File: config.mk
export PLATFORM = ihp-sg13g2
export DESIGN_NAME = result_writeback_arbiter
export DESIGN_NICKNAME = d
export VERILOG_FILES = /design/src/rtl/wb_arb_pkg.sv /design/src/rtl/wb_stage_buf.sv /design/src/rtl/result_writeback_arbiter.sv
export SDC_FILE = /design/constraint.sdc
export NUM_CORES = 1
export LEC_CHECK = 0
export ABC_AREA = 1
export BUFFER_PORTS_ARGS = -buffer_cell sg13g2_buf_2
export CAP_MARGIN = 20
export CORE_MARGIN = 20
export CORE_UTILIZATION = 30
export DETAILED_ROUTE_END_ITERATION = 12
export HOLD_SLACK_MARGIN = 0.03
export SYNTH_ARGS = -nofsm -noshare
export SYNTH_HDL_FRONTEND = slang
export SYNTH_HIERARCHICAL = 1
export SYNTH_SLANG_ARGS = --single-unit
export TNS_END_PERCENT = 30
File: constraint.sdc
create_clock -name clk -period 2.7 [get_ports clk]
set_clock_uncertainty 0.2 [all_clocks]
set_input_delay 0.54 -clock clk [delete_from_list [all_inputs] [get_ports clk]]
set_output_delay 0.54 -clock clk [all_outputs]
set_load 0.02 [all_outputs]
File: src/rtl/wb_arb_pkg.sv
// Shared types and constants for the result writeback arbiter.
package wb_arb_pkg;

  localparam int RESULTS_PER_BATCH = 4;
  localparam int IDX_W             = $clog2(RESULTS_PER_BATCH);

  typedef logic [1:0] state_t;
  localparam state_t ST_IDLE      = 2'd0;
  localparam state_t ST_WRITE     = 2'd1;
  localparam state_t ST_READ      = 2'd2;
  localparam state_t ST_READ_WAIT = 2'd3;

  typedef enum logic {
    GRANT_WRITE = 1'b0,
    GRANT_READ  = 1'b1
  } grant_e;

endpackage

File: src/rtl/wb_stage_buf.sv
// Four-word staging buffer: loads a whole batch at once and pops it one word at a time.
module wb_stage_buf
  import wb_arb_pkg::*;
#(
  parameter int DATA_W = 18
) (
  input  logic                                      clk,
  input  logic                                      rst,
  input  logic                                      load,
  input  logic                                      pop,
  input  logic [RESULTS_PER_BATCH-1:0][DATA_W-1:0]  din,
  output logic                                      full,
  output logic                                      last,
  output logic [DATA_W-1:0]                         word_out
);

  logic [RESULTS_PER_BATCH-1:0][DATA_W-1:0] words_q, words_d;
  logic                                     full_q, full_d;
  logic [IDX_W-1:0]                         idx_q, idx_d;

  always_comb begin
    words_d = words_q;
    full_d  = full_q;
    idx_d   = idx_q;
    if (load) begin
      words_d = din;
      full_d  = 1'b1;
      idx_d   = '0;
    end else if (pop && full_q) begin
      // Popping the last word empties the buffer and rewinds the index.
      if (idx_q == IDX_W'(RESULTS_PER_BATCH - 1)) begin
        full_d = 1'b0;
        idx_d  = '0;
      end else begin
        idx_d = idx_q + IDX_W'(1);
      end
    end
  end

  always_ff @(posedge clk or posedge rst) begin
    if (rst) begin
      words_q <= '0;
      full_q  <= 1'b0;
      idx_q   <= '0;
    end else begin
      words_q <= words_d;
      full_q  <= full_d;
      idx_q   <= idx_d;
    end
  end

  assign full     = full_q;
  assign last     = full_q && (idx_q == IDX_W'(RESULTS_PER_BATCH - 1));
  assign word_out = words_q[idx_q];

endmodule

File: src/rtl/result_writeback_arbiter.sv
// Writes MU result batches into the shared single-port SRAM and serves host reads.
// Define WB_STRICT_WRITE_PRIORITY_EN to make pending writes always beat reads.
module result_writeback_arbiter
  import wb_arb_pkg::*;
#(
  parameter int DATA_W      = 18,
  parameter int ADDR_W      = 8,
  parameter int NUM_BATCHES = 4,
  parameter int BASE_ADDR   = 0
) (
  input  logic              clk,
  input  logic              reset,
  input  logic              arithmetic_finish,
  input  logic [DATA_W-1:0] result_1,
  input  logic [DATA_W-1:0] result_2,
  input  logic [DATA_W-1:0] result_3,
  input  logic [DATA_W-1:0] result_4,
  output logic              batch_ready,
  input  logic              rd_req,
  input  logic [ADDR_W-1:0] rd_addr,
  output logic              rd_grant,
  output logic [DATA_W-1:0] rd_data,
  output logic              rd_valid,
  output logic              ram_web,
  output logic [ADDR_W-1:0] ram_addr,
  output logic [DATA_W-1:0] ram_wdata,
  input  logic [DATA_W-1:0] ram_rdata,
  output logic              finish,
  output logic              overflow
);

  localparam int TOTAL_WORDS = NUM_BATCHES * RESULTS_PER_BATCH;
  localparam int CNT_W       = $clog2(TOTAL_WORDS + 1);

  state_t            state_q, state_d;
  grant_e            last_grant_q, last_grant_d;
  logic [ADDR_W-1:0] wr_ptr_q, wr_ptr_d;
  logic [CNT_W-1:0]  cnt_q, cnt_d;
  logic              finish_q, finish_d;
  logic              overflow_q, overflow_d;
  logic [DATA_W-1:0] rd_data_q, rd_data_d;
  logic              rd_valid_q, rd_valid_d;
  logic [ADDR_W-1:0] addr_hold_q, addr_hold_d;
  logic [DATA_W-1:0] wdata_hold_q, wdata_hold_d;

  logic              buf_full, buf_last, buf_load, buf_pop;
  logic [DATA_W-1:0] buf_word;
  logic              write_pending, write_wins;

  wb_stage_buf #(.DATA_W(DATA_W)) u_stage_buf (
    .clk      (clk),
    .rst      (reset),
    .load     (buf_load),
    .pop      (buf_pop),
    .din      ({result_4, result_3, result_2, result_1}),
    .full     (buf_full),
    .last     (buf_last),
    .word_out (buf_word)
  );

  assign batch_ready = !buf_full && !finish_q;
  assign buf_load    = arithmetic_finish && batch_ready;
  // A batch accepted this cycle already counts as pending for arbitration.
  assign write_pending = buf_full || buf_load;

`ifdef WB_STRICT_WRITE_PRIORITY_EN
  assign write_wins = write_pending;
`else
  assign write_wins = write_pending && (!rd_req || last_grant_q == GRANT_READ);
`endif

  always_comb begin
    state_d      = state_q;
    last_grant_d = last_grant_q;
    wr_ptr_d     = wr_ptr_q;
    cnt_d        = cnt_q;
    finish_d     = finish_q;
    overflow_d   = overflow_q;
    rd_data_d    = rd_data_q;
    rd_valid_d   = 1'b0;
    addr_hold_d  = addr_hold_q;
    wdata_hold_d = wdata_hold_q;
    buf_pop      = 1'b0;

    if (arithmetic_finish && !batch_ready) overflow_d = 1'b1;

    case (state_q)
      ST_IDLE: begin
        if (write_wins) begin
          state_d      = ST_WRITE;
          last_grant_d = GRANT_WRITE;
        end else if (rd_req) begin
          state_d      = ST_READ;
          last_grant_d = GRANT_READ;
        end
      end
      ST_WRITE: begin
        buf_pop      = 1'b1;
        wr_ptr_d     = wr_ptr_q + ADDR_W'(1);
        addr_hold_d  = wr_ptr_q;
        wdata_hold_d = buf_word;
        cnt_d        = cnt_q + CNT_W'(1);
        if (cnt_q == CNT_W'(TOTAL_WORDS - 1)) finish_d = 1'b1;
        if (buf_last) state_d = ST_IDLE;
      end
      ST_READ: begin
        addr_hold_d = rd_addr;
        state_d     = ST_READ_WAIT;
      end
      ST_READ_WAIT: begin
        rd_data_d  = ram_rdata;
        rd_valid_d = 1'b1;
        state_d    = ST_IDLE;
      end
      default: state_d = ST_IDLE;
    endcase
  end

  always_ff @(posedge clk or posedge reset) begin
    if (reset) begin
      state_q      <= ST_IDLE;
      last_grant_q <= GRANT_READ;
      wr_ptr_q     <= ADDR_W'(BASE_ADDR);
      cnt_q        <= '0;
      finish_q     <= 1'b0;
      overflow_q   <= 1'b0;
      rd_data_q    <= '0;
      rd_valid_q   <= 1'b0;
      addr_hold_q  <= '0;
      wdata_hold_q <= '0;
    end else begin
      state_q      <= state_d;
      last_grant_q <= last_grant_d;
      wr_ptr_q     <= wr_ptr_d;
      cnt_q        <= cnt_d;
      finish_q     <= finish_d;
      overflow_q   <= overflow_d;
      rd_data_q    <= rd_data_d;
      rd_valid_q   <= rd_valid_d;
      addr_hold_q  <= addr_hold_d;
      wdata_hold_q <= wdata_hold_d;
    end
  end

  // SRAM strobes follow the state directly so a reset drops ram_web at once.
  assign ram_web   = (state_q != ST_WRITE);
  assign ram_addr  = (state_q == ST_WRITE) ? wr_ptr_q :
                     (state_q == ST_READ)  ? rd_addr  : addr_hold_q;
  assign ram_wdata = (state_q == ST_WRITE) ? buf_word : wdata_hold_q;
  assign rd_grant  = (state_q == ST_READ);
  assign rd_data   = rd_data_q;
  assign rd_valid  = rd_valid_q;
  assign finish    = finish_q;
  assign overflow  = overflow_q;

endmodule
File: ihp-sg13g2_excerpts/config.mk
# From ihp-sg13g2/config.mk (excerpt)
# A value set with ?= is a default, which the design's own settings replace.
export DONT_USE_CELLS += \
sg13g2_lgcp_1 \
sg13g2_sighold \
sg13g2_slgcp_1 \
sg13g2_dfrbp_2
export IO_PLACER_V ?= Metal2
export IO_PLACER_H ?= Metal3
export MIN_ROUTING_LAYER    ?= Metal2
export MAX_ROUTING_LAYER    ?= Metal5
File: ihp-sg13g2_excerpts/tech.lef
# From ihp-sg13g2/lef/sg13g2_tech.lef (excerpt)
LAYER Metal2
  TYPE ROUTING ;
  DIRECTION VERTICAL ;
  PITCH 0.48 ;
  WIDTH 0.20 ;
END Metal2
LAYER Metal3
  TYPE ROUTING ;
  DIRECTION HORIZONTAL ;
  PITCH 0.42 ;
  WIDTH 0.20 ;
END Metal3
LAYER Metal4
  TYPE ROUTING ;
  DIRECTION VERTICAL ;
  PITCH 0.48 ;
  WIDTH 0.20 ;
END Metal4
LAYER Metal5
  TYPE ROUTING ;
  DIRECTION HORIZONTAL ;
  PITCH 0.42 ;
  WIDTH 0.20 ;
END Metal5
# From ihp-sg13g2/lef/sg13g2_stdcell.lef (excerpt)
SITE CoreSite
  CLASS CORE ;
  SIZE 0.48 BY 3.78 ;
END CoreSite
File: ihp-sg13g2_excerpts/setRC.tcl
# From ihp-sg13g2/setRC.tcl (excerpt)
# kohm/um and pF/um, for estimates until the routed wires are extracted.
set_layer_rc -layer Metal2 -resistance 2.53519E-03 -capacitance 1.69121E-04
set_layer_rc -layer Metal3 -resistance 1.54329E-03 -capacitance 1.82832E-04
set_layer_rc -layer Metal4 -resistance 6.31424E-04 -capacitance 1.66454E-04
set_layer_rc -layer Metal5 -resistance 6.84051E-04 -capacitance 8.57431E-05
set_wire_rc -signal -resistance 2.07259E-03 -capacitance 1.73072E-04
set_wire_rc -clock -resistance 2.48603E-03 -capacitance 1.44812E-04
File: ihp-sg13g2_excerpts/cells.lib
/* An excerpt, not the whole library; the values are those that the flow read. Cells: for some kinds
   of gate, the type with the most total area after synthesis of run 1. Some cells of the worst
   setup path after synthesis of run 1 are included. Some of that path's arcs have their delay
   table, in full. Where several tables fit an arc's edges, the slowest sets its delay; tables that
   set no delay on this path are left out. Further tables are examples, with their first few index
   points only. Other cells, attributes and tables are omitted. */
/* ihp-sg13g2/lib/sg13g2_stdcell_typ_1p20V_25C.lib */
library (sg13g2_stdcell_typ_1p20V_25C) {
  delay_model : table_lookup;
  capacitive_load_unit (1,pf);
  leakage_power_unit : "1pW";
  time_unit : "1ns";
  voltage_unit : "1V";
  input_threshold_pct_fall : 50;
  input_threshold_pct_rise : 50;
  nom_temperature : 25;
  nom_voltage : 1.2;
  output_threshold_pct_fall : 50;
  output_threshold_pct_rise : 50;
  slew_lower_threshold_pct_fall : 20;
  slew_lower_threshold_pct_rise : 20;
  slew_upper_threshold_pct_fall : 80;
  slew_upper_threshold_pct_rise : 80;
  operating_conditions (sg13g2_stdcell_typ_1p20V_25C) {
    process : 1;
    temperature : 25;
    voltage : 1.2;
  }
  lu_table_template (TIMING_DELAY_7x7ds1) {
    variable_1 : input_net_transition;
    variable_2 : total_output_net_capacitance;
  }
  power_lut_template (passive_POWER_7x1ds1) {
    variable_1 : input_transition_time;
  }
  cell (sg13g2_a22oi_1) {
    area : 10.8486;
    pin (Y) {
      direction : "output";
      function : "!((A1*A2)+(B1*B2))";
      timing () {
        related_pin : "B2";
        timing_sense : negative_unate;
        timing_type : combinational;
        when : "(A1 * !A2)";
        cell_rise (TIMING_DELAY_7x7ds1) {
          index_1 ("0.0186, 0.0966, 0.174, 0.3294, 0.6408, 1.263, 2.5074");
          index_2 ("0.001, 0.0234, 0.039, 0.0648, 0.108, 0.18, 0.3");
          values ( \
            "0.0488768, 0.181292, 0.271338, 0.41983, 0.66821, 1.08206, 1.77091", \
            "0.0767183, 0.216653, 0.307048, 0.455959, 0.704842, 1.11851, 1.80894", \
            "0.0944001, 0.250369, 0.341671, 0.49049, 0.739276, 1.15394, 1.84245", \
            "0.118289, 0.310258, 0.410019, 0.563008, 0.81227, 1.22599, 1.91567", \
            "0.150558, 0.4019, 0.523683, 0.69707, 0.958837, 1.37604, 2.06512", \
            "0.191179, 0.527392, 0.684325, 0.902302, 1.20882, 1.66016, 2.35871", \
            "0.240286, 0.68933, 0.902984, 1.18863, 1.58235, 2.12844, 2.91052" \
          );
        }
      }
    }
    pin (A1) {
      direction : "input";
      capacitance : 0.00310361;
      rise_capacitance : 0.00308057;
      fall_capacitance : 0.00312665;
    }
    pin (A2) {
      direction : "input";
      capacitance : 0.00309569;
      rise_capacitance : 0.00314706;
      fall_capacitance : 0.00304433;
    }
    pin (B1) {
      direction : "input";
      capacitance : 0.00303787;
      rise_capacitance : 0.00317505;
      fall_capacitance : 0.0029007;
    }
    pin (B2) {
      direction : "input";
      capacitance : 0.00301539;
      rise_capacitance : 0.00307879;
      fall_capacitance : 0.002952;
    }
  }
  cell (sg13g2_dfrbpq_1) {
    area : 48.9888;
    cell_leakage_power : 510.516;
    pin (Q) {
      direction : "output";
      function : "IQ";
    }
    pin (CLK) {
      direction : "input";
      capacitance : 0.00276968;
      rise_capacitance : 0.00296935;
      fall_capacitance : 0.00253673;
      internal_power () {
        rise_power (passive_POWER_7x1ds1) {
          index_1 ("0.0186, 0.0966, 0.174");
          values ( \
            "0.0110468, 0.0106605, 0.0106869" \
          );
        }
      }
    }
    pin (D) {
      direction : "input";
      capacitance : 0.00141962;
      rise_capacitance : 0.00140953;
      fall_capacitance : 0.00142972;
    }
    pin (RESET_B) {
      direction : "input";
      capacitance : 0.00508666;
      rise_capacitance : 0.00509659;
      fall_capacitance : 0.00507838;
    }
    ff (IQ,IQN) {
      clear : "RESET_B'";
      clocked_on : "CLK";
      next_state : "D";
    }
  }
  cell (sg13g2_inv_1) {
    area : 5.4432;
    cell_leakage_power : 63.0032;
    pin (Y) {
      direction : "output";
      function : "!(A)";
    }
    pin (A) {
      direction : "input";
      capacitance : 0.00286745;
      rise_capacitance : 0.0029192;
      fall_capacitance : 0.00281571;
    }
  }
  cell (sg13g2_mux2_1) {
    area : 18.144;
    cell_leakage_power : 246.339;
    pin (X) {
      direction : "output";
      function : "(!S*A0)+(S*A1)";
    }
    pin (A0) {
      direction : "input";
      capacitance : 0.00278055;
      rise_capacitance : 0.00282301;
      fall_capacitance : 0.00273808;
    }
    pin (A1) {
      direction : "input";
      capacitance : 0.00288461;
      rise_capacitance : 0.0029269;
      fall_capacitance : 0.00284232;
    }
    pin (S) {
      direction : "input";
      capacitance : 0.00505031;
      rise_capacitance : 0.00509659;
      fall_capacitance : 0.00500403;
    }
  }
  cell (sg13g2_nand2_1) {
    area : 7.2576;
    cell_leakage_power : 81.2456;
    pin (Y) {
      direction : "output";
      function : "!(A*B)";
    }
    pin (A) {
      direction : "input";
      capacitance : 0.00288593;
      rise_capacitance : 0.00292764;
      fall_capacitance : 0.00284422;
    }
    pin (B) {
      direction : "input";
      capacitance : 0.00297812;
      rise_capacitance : 0.00309603;
      fall_capacitance : 0.0028602;
    }
  }
  cell (sg13g2_nor2_2) {
    area : 10.8864;
    pin (Y) {
      direction : "output";
      function : "!(A+B)";
      timing () {
        related_pin : "B";
        timing_sense : negative_unate;
        timing_type : combinational;
        cell_fall (TIMING_DELAY_7x7ds1) {
          index_1 ("0.0186, 0.0966, 0.174, 0.3294, 0.6408, 1.263, 2.5074");
          index_2 ("0.001, 0.0234, 0.039, 0.0648, 0.108, 0.18, 0.3");
          values ( \
            "0.0197571, 0.0476104, 0.0650549, 0.0937577, 0.141823, 0.221673, 0.354802", \
            "0.0386333, 0.0870498, 0.10944, 0.141944, 0.191559, 0.271936, 0.405015", \
            "0.0485818, 0.112864, 0.141504, 0.180362, 0.23623, 0.320312, 0.454285", \
            "0.060578, 0.150354, 0.188545, 0.239802, 0.308881, 0.40617, 0.549165", \
            "0.0757694, 0.202549, 0.257308, 0.327136, 0.420615, 0.5438, 0.714947", \
            "0.0931214, 0.270547, 0.349765, 0.451501, 0.580804, 0.751288, 0.973879", \
            "0.108972, 0.352664, 0.46555, 0.612956, 0.803258, 1.04346, 1.35258" \
          );
        }
      }
    }
    pin (A) {
      direction : "input";
      capacitance : 0.00580332;
      rise_capacitance : 0.0057576;
      fall_capacitance : 0.00584904;
    }
    pin (B) {
      direction : "input";
      capacitance : 0.00560432;
      rise_capacitance : 0.00575112;
      fall_capacitance : 0.00545751;
    }
  }
  cell (sg13g2_o21ai_1) {
    area : 9.072;
    cell_leakage_power : 126.64;
    pin (Y) {
      direction : "output";
      function : "!((A1+A2)*B1)";
    }
    pin (A1) {
      direction : "input";
      capacitance : 0.00337155;
      rise_capacitance : 0.00346418;
      fall_capacitance : 0.00327892;
    }
    pin (A2) {
      direction : "input";
      capacitance : 0.0033406;
      rise_capacitance : 0.00352754;
      fall_capacitance : 0.00315366;
    }
    pin (B1) {
      direction : "input";
      capacitance : 0.00320963;
      rise_capacitance : 0.00329962;
      fall_capacitance : 0.00311964;
    }
  }
}
# Use of the excerpt's cells after synthesis of run 1

Cells by type:

| cell type        | count | area (µm²) |
|---|---|---|
| dfrbpq_1         | 138   | 6760.5 |
| nand2_1          | 140   | 1016.1 |
| mux2_1           | 54    | 979.8 |
| o21ai_1          | 68    | 616.9 |
| inv_1            | 67    | 364.7 |
| nor2_2           | 5     | 54.4 |
| a22oi_1          | 4     | 43.4 |
| other types (19) | 134   | 1300.9 |
| total            | 610   | 11136.6 |

# Cell delays on the worst setup path before layout of run 1

Ideal clock, no wire load.

Kind: reg-to-output
Clock arrival at the launching flip-flop: 0.0000 ns

Arc by arc:

| cell type | pins     | edge in and out | input transition (ns) | load (pF) | cell delay (ns) | arrival at the output (ns) |
|---|---|---|---|---|---|---|
| dfrbpq_1  | CLK to Q | rise to rise    | 0.0000                | 0.0267    | 0.2217          | 0.2217 |
| inv_4     | A to Y   | rise to fall    | 0.1165                | 0.0167    | 0.0497          | 0.2714 |
| nor2_2    | B to Y   | fall to rise    | 0.0347                | 0.0500    | 0.1842          | 0.4555 |
| nor2_2    | B to Y   | rise to fall    | 0.2213                | 0.0171    | 0.1039          | 0.5594 |
| a22oi_1   | B2 to Y  | fall to rise    | 0.0732                | 0.0066    | 0.1028          | 0.6622 |
| o21ai_1   | B1 to Y  | rise to fall    | 0.0950                | 0.0200    | 0.1469          | 0.8091 |

Arrival: 0.8091 ns
Required time: 1.9600 ns
Slack: 1.1509 ns

==> results of run 1 <==
cells in the mapped netlist (2+ instances only):
library cell    n
nor2_1         22
buf_8           2
xor2_1          2
nand2_1       140
nand2b_1        3
xnor2_1         5
a21oi_1        24
nor2b_1         6
buf_2          17
inv_1          67
nor2b_2         2
inv_4           2
nand2_2         2
inv_2           2
a22oi_1         4
buf_4           7
buf_1           2
nand4_1         2
mux2_1         54
dfrbpq_1      138
nand3_1        31
nor2_2          5
o21ai_1        68
flip-flops by register name, summed over array words and instances, names as in the netlist, 2 cells and up:
name / cells
u_stage_buf/idx_q: 2
u_stage_buf/words_q: 72
addr_hold_q: 8
state_q: 2
rd_data: 18
wr_ptr_q: 8
wdata_hold_q: 18
cnt_q: 5
cells in the final DEF, fill, tap and decap left out:
| cell type | count |
|---|---|
| o21ai_1 | 68 |
| a21oi_1 | 24 |
| nor2_2 | 5 |
| buf_8 | 33 |
| nand3b_1 | 1 |
| mux2_1 | 54 |
| nor2b_2 | 2 |
| buf_16 | 16 |
| nor2b_1 | 6 |
| xnor2_1 | 5 |
| xor2_1 | 2 |
| nand2b_1 | 3 |
| buf_1 | 60 |
| inv_1 | 77 |
| nand2_1 | 140 |
| dfrbpq_1 | 138 |
| nor2_1 | 22 |
| and2_1 | 1 |
| a22oi_1 | 4 |
| nand2_2 | 2 |
| buf_2 | 155 |
| nand3_1 | 31 |
| a21oi_2 | 1 |
| inv_2 | 2 |
| nand4_1 | 2 |
| inv_4 | 2 |
per-stage QoR:
step | util | hold WS (ns) | std cells | setup WS [ns]
floorplan | - | 0.0596 | 610 | 0.448
global placement | 0.348 | 0.0719 | 797 | 0.838
detailed placement | 0.348 | 0.0755 | 797 | 0.791
CTS | 0.391 | 0.0824 | 856 | 0.381
global route | 0.391 | 0.0943 | 856 | 0.278
finish | 0.391 | 0.0810 | 856 | 0.390
logic make-up after synthesis:
family,count (synthesis)
DFF,138
AOI/OAI and AO/OA,97
xor gates and xnor gates,7
buffers and inverters,99
muxes,54
and+or+nand+nor,215
power by group:
part | internal, µW | switching, µW
combinational | 1130 | 1490
sequential | 4170 | 256
clock | 1770 | 741
critical path, delay by kind of cell, from the launching register on:
kind | cells | cell delay [ns]
buf+inv | 2 | 0.34
mux | 1 | 0.14
flops | 1 | 0.26
compound gates | 1 | 0.04
simple gates | 3 | 0.42
metal layers:
layer / track usage / wire length [µm]
Metal4: 0 / 95
Metal2: 0.132 / 11800
Metal5: 0 / 9
Metal3: 0.102 / 11400
worst max path at each step:
| stage | to |
|---|---|
| after floorplan | u_stage_buf/full |
| final | ram_wdata[5] |
| after global placement | ram_wdata[5] |
| after global routing | ram_wdata[5] |
| after detailed placement | ram_wdata[5] |
| after CTS | ram_wdata[5] |
final cells by class:
type / instances / area, µm² / share of cell area
flip-flops and latches: 138 / 6760 / 0.475
multi-input cells: 373 / 3660 / 0.257
repair buffers: 215 / 1840 / 0.130
clock buffers: 49 / 1500 / 0.106
inverters: 71 / 401 / 0.0282
clock inverters: 10 / 54.4 / 0.00383
==> results by group, run 1 <==
Run status
  • Status: finished with violations
  • Failing checks: max-fanout violations

Clocking
  • Htree depth: 5
  • Clock tree buffer depth: 3
  • Num CTS Buffers: 49
  • Clock transition at path regs: 0.03 ns
  • Post-CTS Setup Bufs: 0
  • Post-CTS resize count: 0
  • TritonCTS clock tree: built
  • CTS Root Cell: buf_8
  • Skew-Pair Late Insertion Delay: 0.37 ns
  • Hold buffer count at CTS: 0
  • Total clock sinks: 138

Detailed routing
  • Initial DRC count: 179
  • Wire per inst: 27.2 µm
  • Drt first pass iters: 4
  • DR vias/cell: 5.45
  • Total Wirelength: 23300 µm
  • Vias: 4663
  • Post-route ant nets: 0
  • # DRC: 0

Yosys
  • Syn. warnings: 4
  • Simple logic cell fraction of the synthesized area: 0.151
  • Synth area leader: dfrbpq_1
  • Compound-gate portion of the synthesized area: 0.0801
  • Main synth FF type: dfrbpq_1
  • Share of the synthesized area in the top cell type: 0.607
  • Mean Syn Cell Area: 18.3 µm²
  • XOR/XNOR Fraction of Synth Area: 0.00912
  • Cells after synthesis: 610
  • Sequential-to-total area share from yosys stat: 0.607
  • Largest family of logic cells by synthesized area: simple AND/OR/NAND/NOR gates
  • Mapped Nets: 712
  • Synth cell types: 26
  • Multiplexer area fraction after synthesis: 0.0880
  • Largest cells by area after synthesis: dfrbpq_1 61%, nand2_1 9.1%, mux2_1 8.8%
  • Post-Syn Area: 11100 µm²
  • FF+latch count, synth: 138

Worst setup path
  • Cell Chain, Critical Path: nand2_1 > buf_1 > nor2_1 > a21oi_1 > nand2_1 > mux2_1 > buf_2
  • Worst EP arrival: 1.57 ns
  • Setup crit start kind: flip-flop
  • CP max-delay cell: nand2_1
  • Crit Path Max Fanout: 8
  • Most numerous cell on the critical path: nand2_1
  • Reg2reg start: u_stage_buf/full
  • Critical Path End Type: output pin
  • Reg-to-Reg End: u_stage_buf/words_q[7]
  • Setup CP Type: flip-flop to output pin
  • CP peak stage delay: 0.29 ns
  • Req. time, crit path: 1.96 ns
  • Worst R2R Setup Slack: 1.11 ns
  • R2R cell count: 8
  • Critical path launch point: u_stage_buf/idx_q[0]

Floorplan
  • IO Pins: 152
  • Taps Inserted: 0
  • Core region area: 36400 µm²
  • Std cell rows: 50
  • Die footprint: 54100 µm²
  • Chip height: 233 µm
  • Die Wd: 233 µm
  • Initial core utilization: 0.306

Timing
  • F_max: 433 MHz
  • TNS Setup: 0 ns
  • Final slew viol count: 0
  • Tmin final: 2.31 ns
  • Tcrit/Tclk final: 0.856
  • Slew at the pin closest to its max-slew limit: 0.313 ns
  • Pins over their fanout limit: 1
  • Worst slew margin: 0.875
  • Setup Viol. Count Final: 0
  • RSZ-0062 raised after global routing: false
  • Final hold viol count: 0

Power and ir drop
  • PwrDens: 672 nW/µm²
  • VDD IR-drop max: 8.06 mV
  • Final total power: 9550 µW
  • Pleak: 1.48 µW

Min path
  • Hold depth: 2
  • Hold WC Path Type: flip-flop to flip-flop
  • Hold wc startpoint: cnt_q[1]
  • Hold Path End: cnt_q[1]

Cells and area
  • Finished layout cell area: 14200 µm²
  • Layout fillers: 2264
  • Area delta synth->final: 27.7%
  • Fin nets: 950
  • Antenna diode count: 0
  • Fraction of layout cells with a size suffix above 1: 0.255

Global route
  • Initial antenna violation count: 0
  • Congestion Overflow GR: 0
  • Pin count of the biggest net entering global routing: 17
  • GRT Total Usage: 0.0579
  • Vias in the first global route: 5090
  • First-pass GRT wire length: 35400 µm

Run
  • Maxcap violations: 0

Place
  • RD Place Congestion: 0.540
  • Detailed placement HPWL: 18400 µm
  • Port bufs: 151
  • Post-DP Area: 12700 µm²
No activity file was read; power rests on OpenSTA's default activity.
==> run 2: changes to the inputs <==
Settings changed: REMOVE_ABC_BUFFERS set to 1.
==> run 2 against run 1 <==
Net effect:
- the flow still finishes with violations (max-fanout violations)
- worst setup slack worse by 0.012 ns
- sequential power is essentially flat
- sequential cell count is the same
- total power hardly changed
- sequential share of layout area is essentially flat
- critical endpoint is now ram_wdata[15]
- largest power group unchanged
==> results by group, run 2 (synthesis results as in run 1) <==
Run status
  • Status: finished with violations
  • Failing checks: max-fanout violations

Worst setup path
  • Setup crit start kind: flip-flop
  • Worst EP arrival: 1.58 ns
  • Crit Path Max Fanout: 8
  • Cell Chain, Critical Path: nand2_1 > buf_1 > nor2_1 > a21oi_1 > nand2_1 > mux2_1 > buf_2
  • CP max-delay cell: dfrbpq_1
  • Req. time, crit path: 1.96 ns
  • CP peak stage delay: 0.26 ns
  • Critical Path End Type: output pin
  • Setup CP Type: flip-flop to output pin
  • Most numerous cell on the critical path: nand2_1

Detailed routing
  • Initial DRC count: 156
  • Total Wirelength: 23600 µm
  • DR vias/cell: 5.55
  • Post-route ant nets: 0
  • Wire per inst: 27.6 µm
  • Drt first pass iters: 4
  • # DRC: 0
  • Vias: 4745

Power and ir drop
  • Sw frac: 0.262
  • PwrDens: 673 nW/µm²
  • Combinational Power Share: 0.275
  • Sequential share of power: 0.463
  • Int Pwr: 7050 µW
  • VDD IR-drop max: 9.97 mV
  • Clock power share: 0.262
  • Psw: 2500 µW
  • Pleak: 1.48 µW

Timing
  • Tmin final: 2.32 ns
  • Worst slew margin: 0.889
  • Pins over their fanout limit: 1
  • Tcrit/Tclk final: 0.860
  • TNS Setup: 0 ns
  • Slew at the pin closest to its max-slew limit: 0.278 ns
  • Setup Viol. Count Final: 0
  • RSZ-0062 raised after global routing: false
  • Final slew viol count: 0
  • Final WS setup: 0.378 ns
  • Final hold viol count: 0
  • F_max: 431 MHz

Place
  • Port bufs: 151
  • Detailed placement HPWL: 18600 µm
  • Post-DP Area: 12700 µm²
  • Worst slack, placed: 0.759 ns
  • RD Place Congestion: 0.561

Cells and area
  • Layout fillers: 2246
  • Antenna diode count: 0
  • Final design utilization: 0.391
  • Area delta synth->final: 27.6%
  • Commonest non-fill, non-tap cells in the layout: 153 x buf_2, 140 x nand2_1, 138 x dfrbpq_1, 77 x inv_1, 68 x o21ai_1
  • Fin nets: 949
  • Fraction of layout cells with a size suffix above 1: 0.253
  • Biggest register: u_stage_buf/words_q
  • Commonest non-fill, non-tap cell in the layout: buf_2
  • Max FFs per register: 72
  • Finished layout cell area: 14200 µm²

Clocking
  • Htree depth: 5
  • Hold buffer count at CTS: 0
  • Post-CTS resize count: 0
  • Total clock sinks: 138
  • TritonCTS clock tree: built
  • CTS Root Cell: buf_8
  • Clock tree buffer depth: 3
  • Num CTS Buffers: 49
  • Skew-Pair Late Insertion Delay: 0.36 ns
  • Clock transition at path regs: 0.03 ns
  • Post-CTS Setup Bufs: 0

Floorplan
  • Initial core utilization: 0.306
  • Std cell rows: 50
  • Die Wd: 233 µm
  • IO Pins: 152
  • Taps Inserted: 0
  • Chip height: 233 µm
  • Core region area: 36400 µm²
  • Die footprint: 54100 µm²

Global route
  • Pin count of the biggest net entering global routing: 17
  • Congestion Overflow GR: 0
  • Initial antenna violation count: 0
  • GRT Total Usage: 0.0585
  • Vias in the first global route: 5198
  • First-pass GRT wire length: 35800 µm

Run
  • Maxcap violations: 0

Min path
  • Hold WC Path Type: flip-flop to flip-flop
## run 2: cell types whose count changed in the layout (fill, tap and decap cells not counted)
cell   delta
buf_2     -2
buf_1     +1
## run 2: per-stage QoR
| step | power, µW | hold slack (ns) | std cells |
|---|---|---|---|
| finish | 9560 | 0.0766 | 855 |
| global route | 10000 | 0.0906 | 855 |
| CTS | 9650 | 0.0812 | 855 |
| detailed placement | 7100 | 0.0748 | 796 |
| global placement | 7060 | 0.0721 | 796 |
| floorplan | 6140 | 0.0596 | 582 |
## run 2: power by group through the flow
stage	clock network [µW]	registers [µW]	logic, µW
after floorplan	0	4480	1660
after global placement	0	4430	2630
after detailed placement	0	4440	2660
after CTS	2530	4440	2680
after global routing	2630	4500	2920
final	2500	4430	2630
## run 2: path summary, 6_finish.rpt
kind / endpoint / startpoint / cells past startpoint / slack [ns]
setup / recovery: ram_wdata[15] / u_stage_buf/idx_q[0] / 7 / 0.38
hold / removal: overflow / overflow / 1 / 0.08
setup reg to reg: u_stage_buf/words_q[19] / u_stage_buf/full / 7 / 1.07
hold reg to reg: overflow / overflow / 1 / 0.08
max in group asynchronous: rd_data[15] / reset / 5 / 1.34
min in group asynchronous: u_stage_buf/words_q[54] / reset / 2 / 0.28
## run 2: critical path: cells and delay by family, from the launching register on
family,cells,cell delay [ns]
buffers and inverters,2,0.37
AOI/OAI and AO/OA,1,0.05
muxes,1,0.13
DFF,1,0.26
and+or+nand+nor,3,0.41
## run 2: area by class of cell
type                            instances  area [µm²]  share of cell area
Multi-Input combinational cell        373        3660               0.257
Sequential cell                       138        6760               0.476
Timing Repair Buffer                  214        1830               0.129
Inverter                               71         401              0.0282
Clock inverter                         10        54.4             0.00383
Clock buffer                           49        1500               0.106
## run 2: routing by layer
metal,vias to the layer above,GRT usage,wire length (µm)
Metal1,2572,-,-
Metal3,38,0.104,11500
Metal4,3,0.000724,372
Metal5,-,0,28
Metal2,2132,0.133,11700
==> run 3: changes to the inputs <==
Settings changed: HOLD_SLACK_MARGIN 0.03 to unset.
Clock period 2.7 ns to 2 ns, I/O delays scaled along.
==> run 3 against run 2 <==
Net effect:
- the run still ends with max-fanout violations unresolved
- die area unchanged
- register-to-register slack worse by 0.49 ns
- first-iteration DRC count down 22%
- critical path depth down 1
- non-clock buffer count up 64
- clock power up 36%
- sequential cell count unchanged
- worst setup slack worse by 0.25 ns
==> results by group, run 3 (synthesis results as in run 1) <==
Run status
  • Status: finished with violations
  • Failing checks: max-fanout violations

Cells and area
  • Fin nets: 1013
  • Fraction of layout cells with a size suffix above 1: 0.270
  • Commonest non-fill, non-tap cells in the layout: 176 x buf_2, 139 x nand2_1, 137 x dfrbpq_1, 76 x inv_1, 68 x o21ai_1
  • Register area: 6760 µm²
  • Multi-input logic area: 3660 µm²
  • Area delta synth->final: 36.7%
  • Layout fillers: 2167
  • Max FFs per register: 72
  • Antenna diode count: 0
  • Biggest register: u_stage_buf/words_q
  • Final design utilization: 0.419
  • Commonest non-fill, non-tap cell in the layout: buf_2

Floorplan
  • Core region area: 36400 µm²
  • Chip height: 233 µm
  • Taps Inserted: 0
  • IO Pins: 152
  • Die footprint: 54100 µm²
  • Die Wd: 233 µm
  • Initial core utilization: 0.306
  • Std cell rows: 50

Power and ir drop
  • Pleak: 1.44 µW
  • Combinational Power Share: 0.286
  • Clock power share: 0.258
  • Sw frac: 0.263
  • Final total power: 13100 µW
  • Sequential share of power: 0.456
  • Int Pwr: 9690 µW
  • VDD IR-drop max: 12.0 mV
  • PwrDens: 863 nW/µm²
  • Psw: 3450 µW

Min path
  • Hold depth: 3
  • Hold WC Path Type: primary input to flip-flop

Timing
  • F_max: 534 MHz
  • Final slew viol count: 0
  • Pins over their fanout limit: 1
  • Tmin final: 1.87 ns
  • Final hold viol count: 0
  • Setup Viol. Count Final: 0
  • Slew at the pin closest to its max-slew limit: 0.288 ns
  • RSZ-0062 raised after global routing: false
  • Worst slew margin: 0.885
  • Tcrit/Tclk final: 0.937

Detailed routing
  • Total Wirelength: 24700 µm
  • WL Metal2: 12600 µm
  • Wire per inst: 26.9 µm
  • Initial DRC count: 121
  • # DRC: 0
  • Drt first pass iters: 4
  • Post-route ant nets: 0
  • Metal3 WL: 11700 µm
  • Vias: 4970
  • DR vias/cell: 5.41
  • Metal4 WL: 335 µm

Global route
  • Initial antenna violation count: 0
  • GRT Total Usage: 0.0606
  • Pin count of the biggest net entering global routing: 17
  • Vias in the first global route: 5379
  • First-pass GRT wire length: 37300 µm
  • Congestion Overflow GR: 0

Clocking
  • Htree depth: 5
  • Num CTS Buffers: 49
  • Total clock sinks: 138
  • CTS Root Cell: buf_8
  • Clock tree buffer depth: 3
  • Skew-Pair Late Insertion Delay: 0.37 ns
  • Clock transition at path regs: 0.03 ns
  • TritonCTS clock tree: built

Worst setup path
  • Setup crit start kind: flip-flop
  • Crit Path Max Fanout: 7
  • Setup CP Type: flip-flop to output pin
  • Worst EP arrival: 1.27 ns
  • Critical Path End Type: output pin
  • Req. time, crit path: 1.40 ns
  • Worst R2R Setup Slack: 0.58 ns
  • R2R cell count: 7

Place
  • RD Place Congestion: 0.561
  • Detailed placement HPWL: 19000 µm
  • Port bufs: 151

Run
  • Maxcap violations: 0
run 3: cell count changes in the layout (fill, tap and decap cells not counted), sizes merged:
cell,previous run,this run
buf,263,279
dlygate4sd3,0,48
run 3: path summary, 6_finish.rpt:
kind                                       start                       to
worst max-delay path                  state_q[1]             ram_wdata[7]
worst min-delay path                 result_4[7]  u_stage_buf/words_q[61]
worst max register to register  u_stage_buf/full  u_stage_buf/words_q[33]
worst min register to register       wr_ptr_q[5]              wr_ptr_q[5]
max in group asynchronous                  reset               rd_data[6]
min in group asynchronous                  reset          wdata_hold_q[4]
run 3: per-layer routing:
layer   up-vias  part of all wire  GRT usage
Metal5        -                 0          0
Metal4        0             0.014          0
Metal3       49              0.47      0.105
Metal2     2215              0.51      0.141
Metal1     2706                 -          -
run 3: critical path, stage by stage (launching register included):
cell	delay (ns)
dfrbpq_1	0.25
inv_4	0.06
nand2_2	0.05
buf_8	0.09
buf_2	0.15
mux2_1	0.20
buf_2	0.12
run 3: power groups by stage:
stage | clock, µW | combinational [µW] | sequential (µW)
after global routing | 3560 | 4160 | 6080
after global placement | 0 | 3580 | 6000
final | 3390 | 3760 | 5990
after floorplan | 0 | 2230 | 6050
after detailed placement | 0 | 3620 | 6010
after CTS | 3430 | 3730 | 5990
run 3: layout make-up:
class                   count  area share
inverters                  71      0.0265
clock inverters            10     0.00357
clock buffers              49      0.0988
repair buffers            278       0.187
flip-flops and latches    138       0.444
multi-input cells         373       0.240
run 3: repair_timing:
item / in CTS / in global routing
pin swaps: 0 / 2
endpoints found under the setup margin: 16 / 23
hold buffers: 45 / 3
gates resized for setup: 6 / 11
setup buffers: 0 / 5
hold endpoints to repair: 45 / 3
run 3: per-stage QoR:
step                setup WS, ns  setup TNS, ns  area (µm²)  hold WS (ns)  cells
floorplan                 -0.591         -40.24       10800        0.0596    582
finish                     0.126              0       15200        0.0116    919
CTS                     0.000702              0       15100      0.000606    911
detailed placement         0.344              0       12800        0.0746    807
global route             0.00334              0       15200      0.000714    919
global placement           0.376              0       12800        0.0713    807
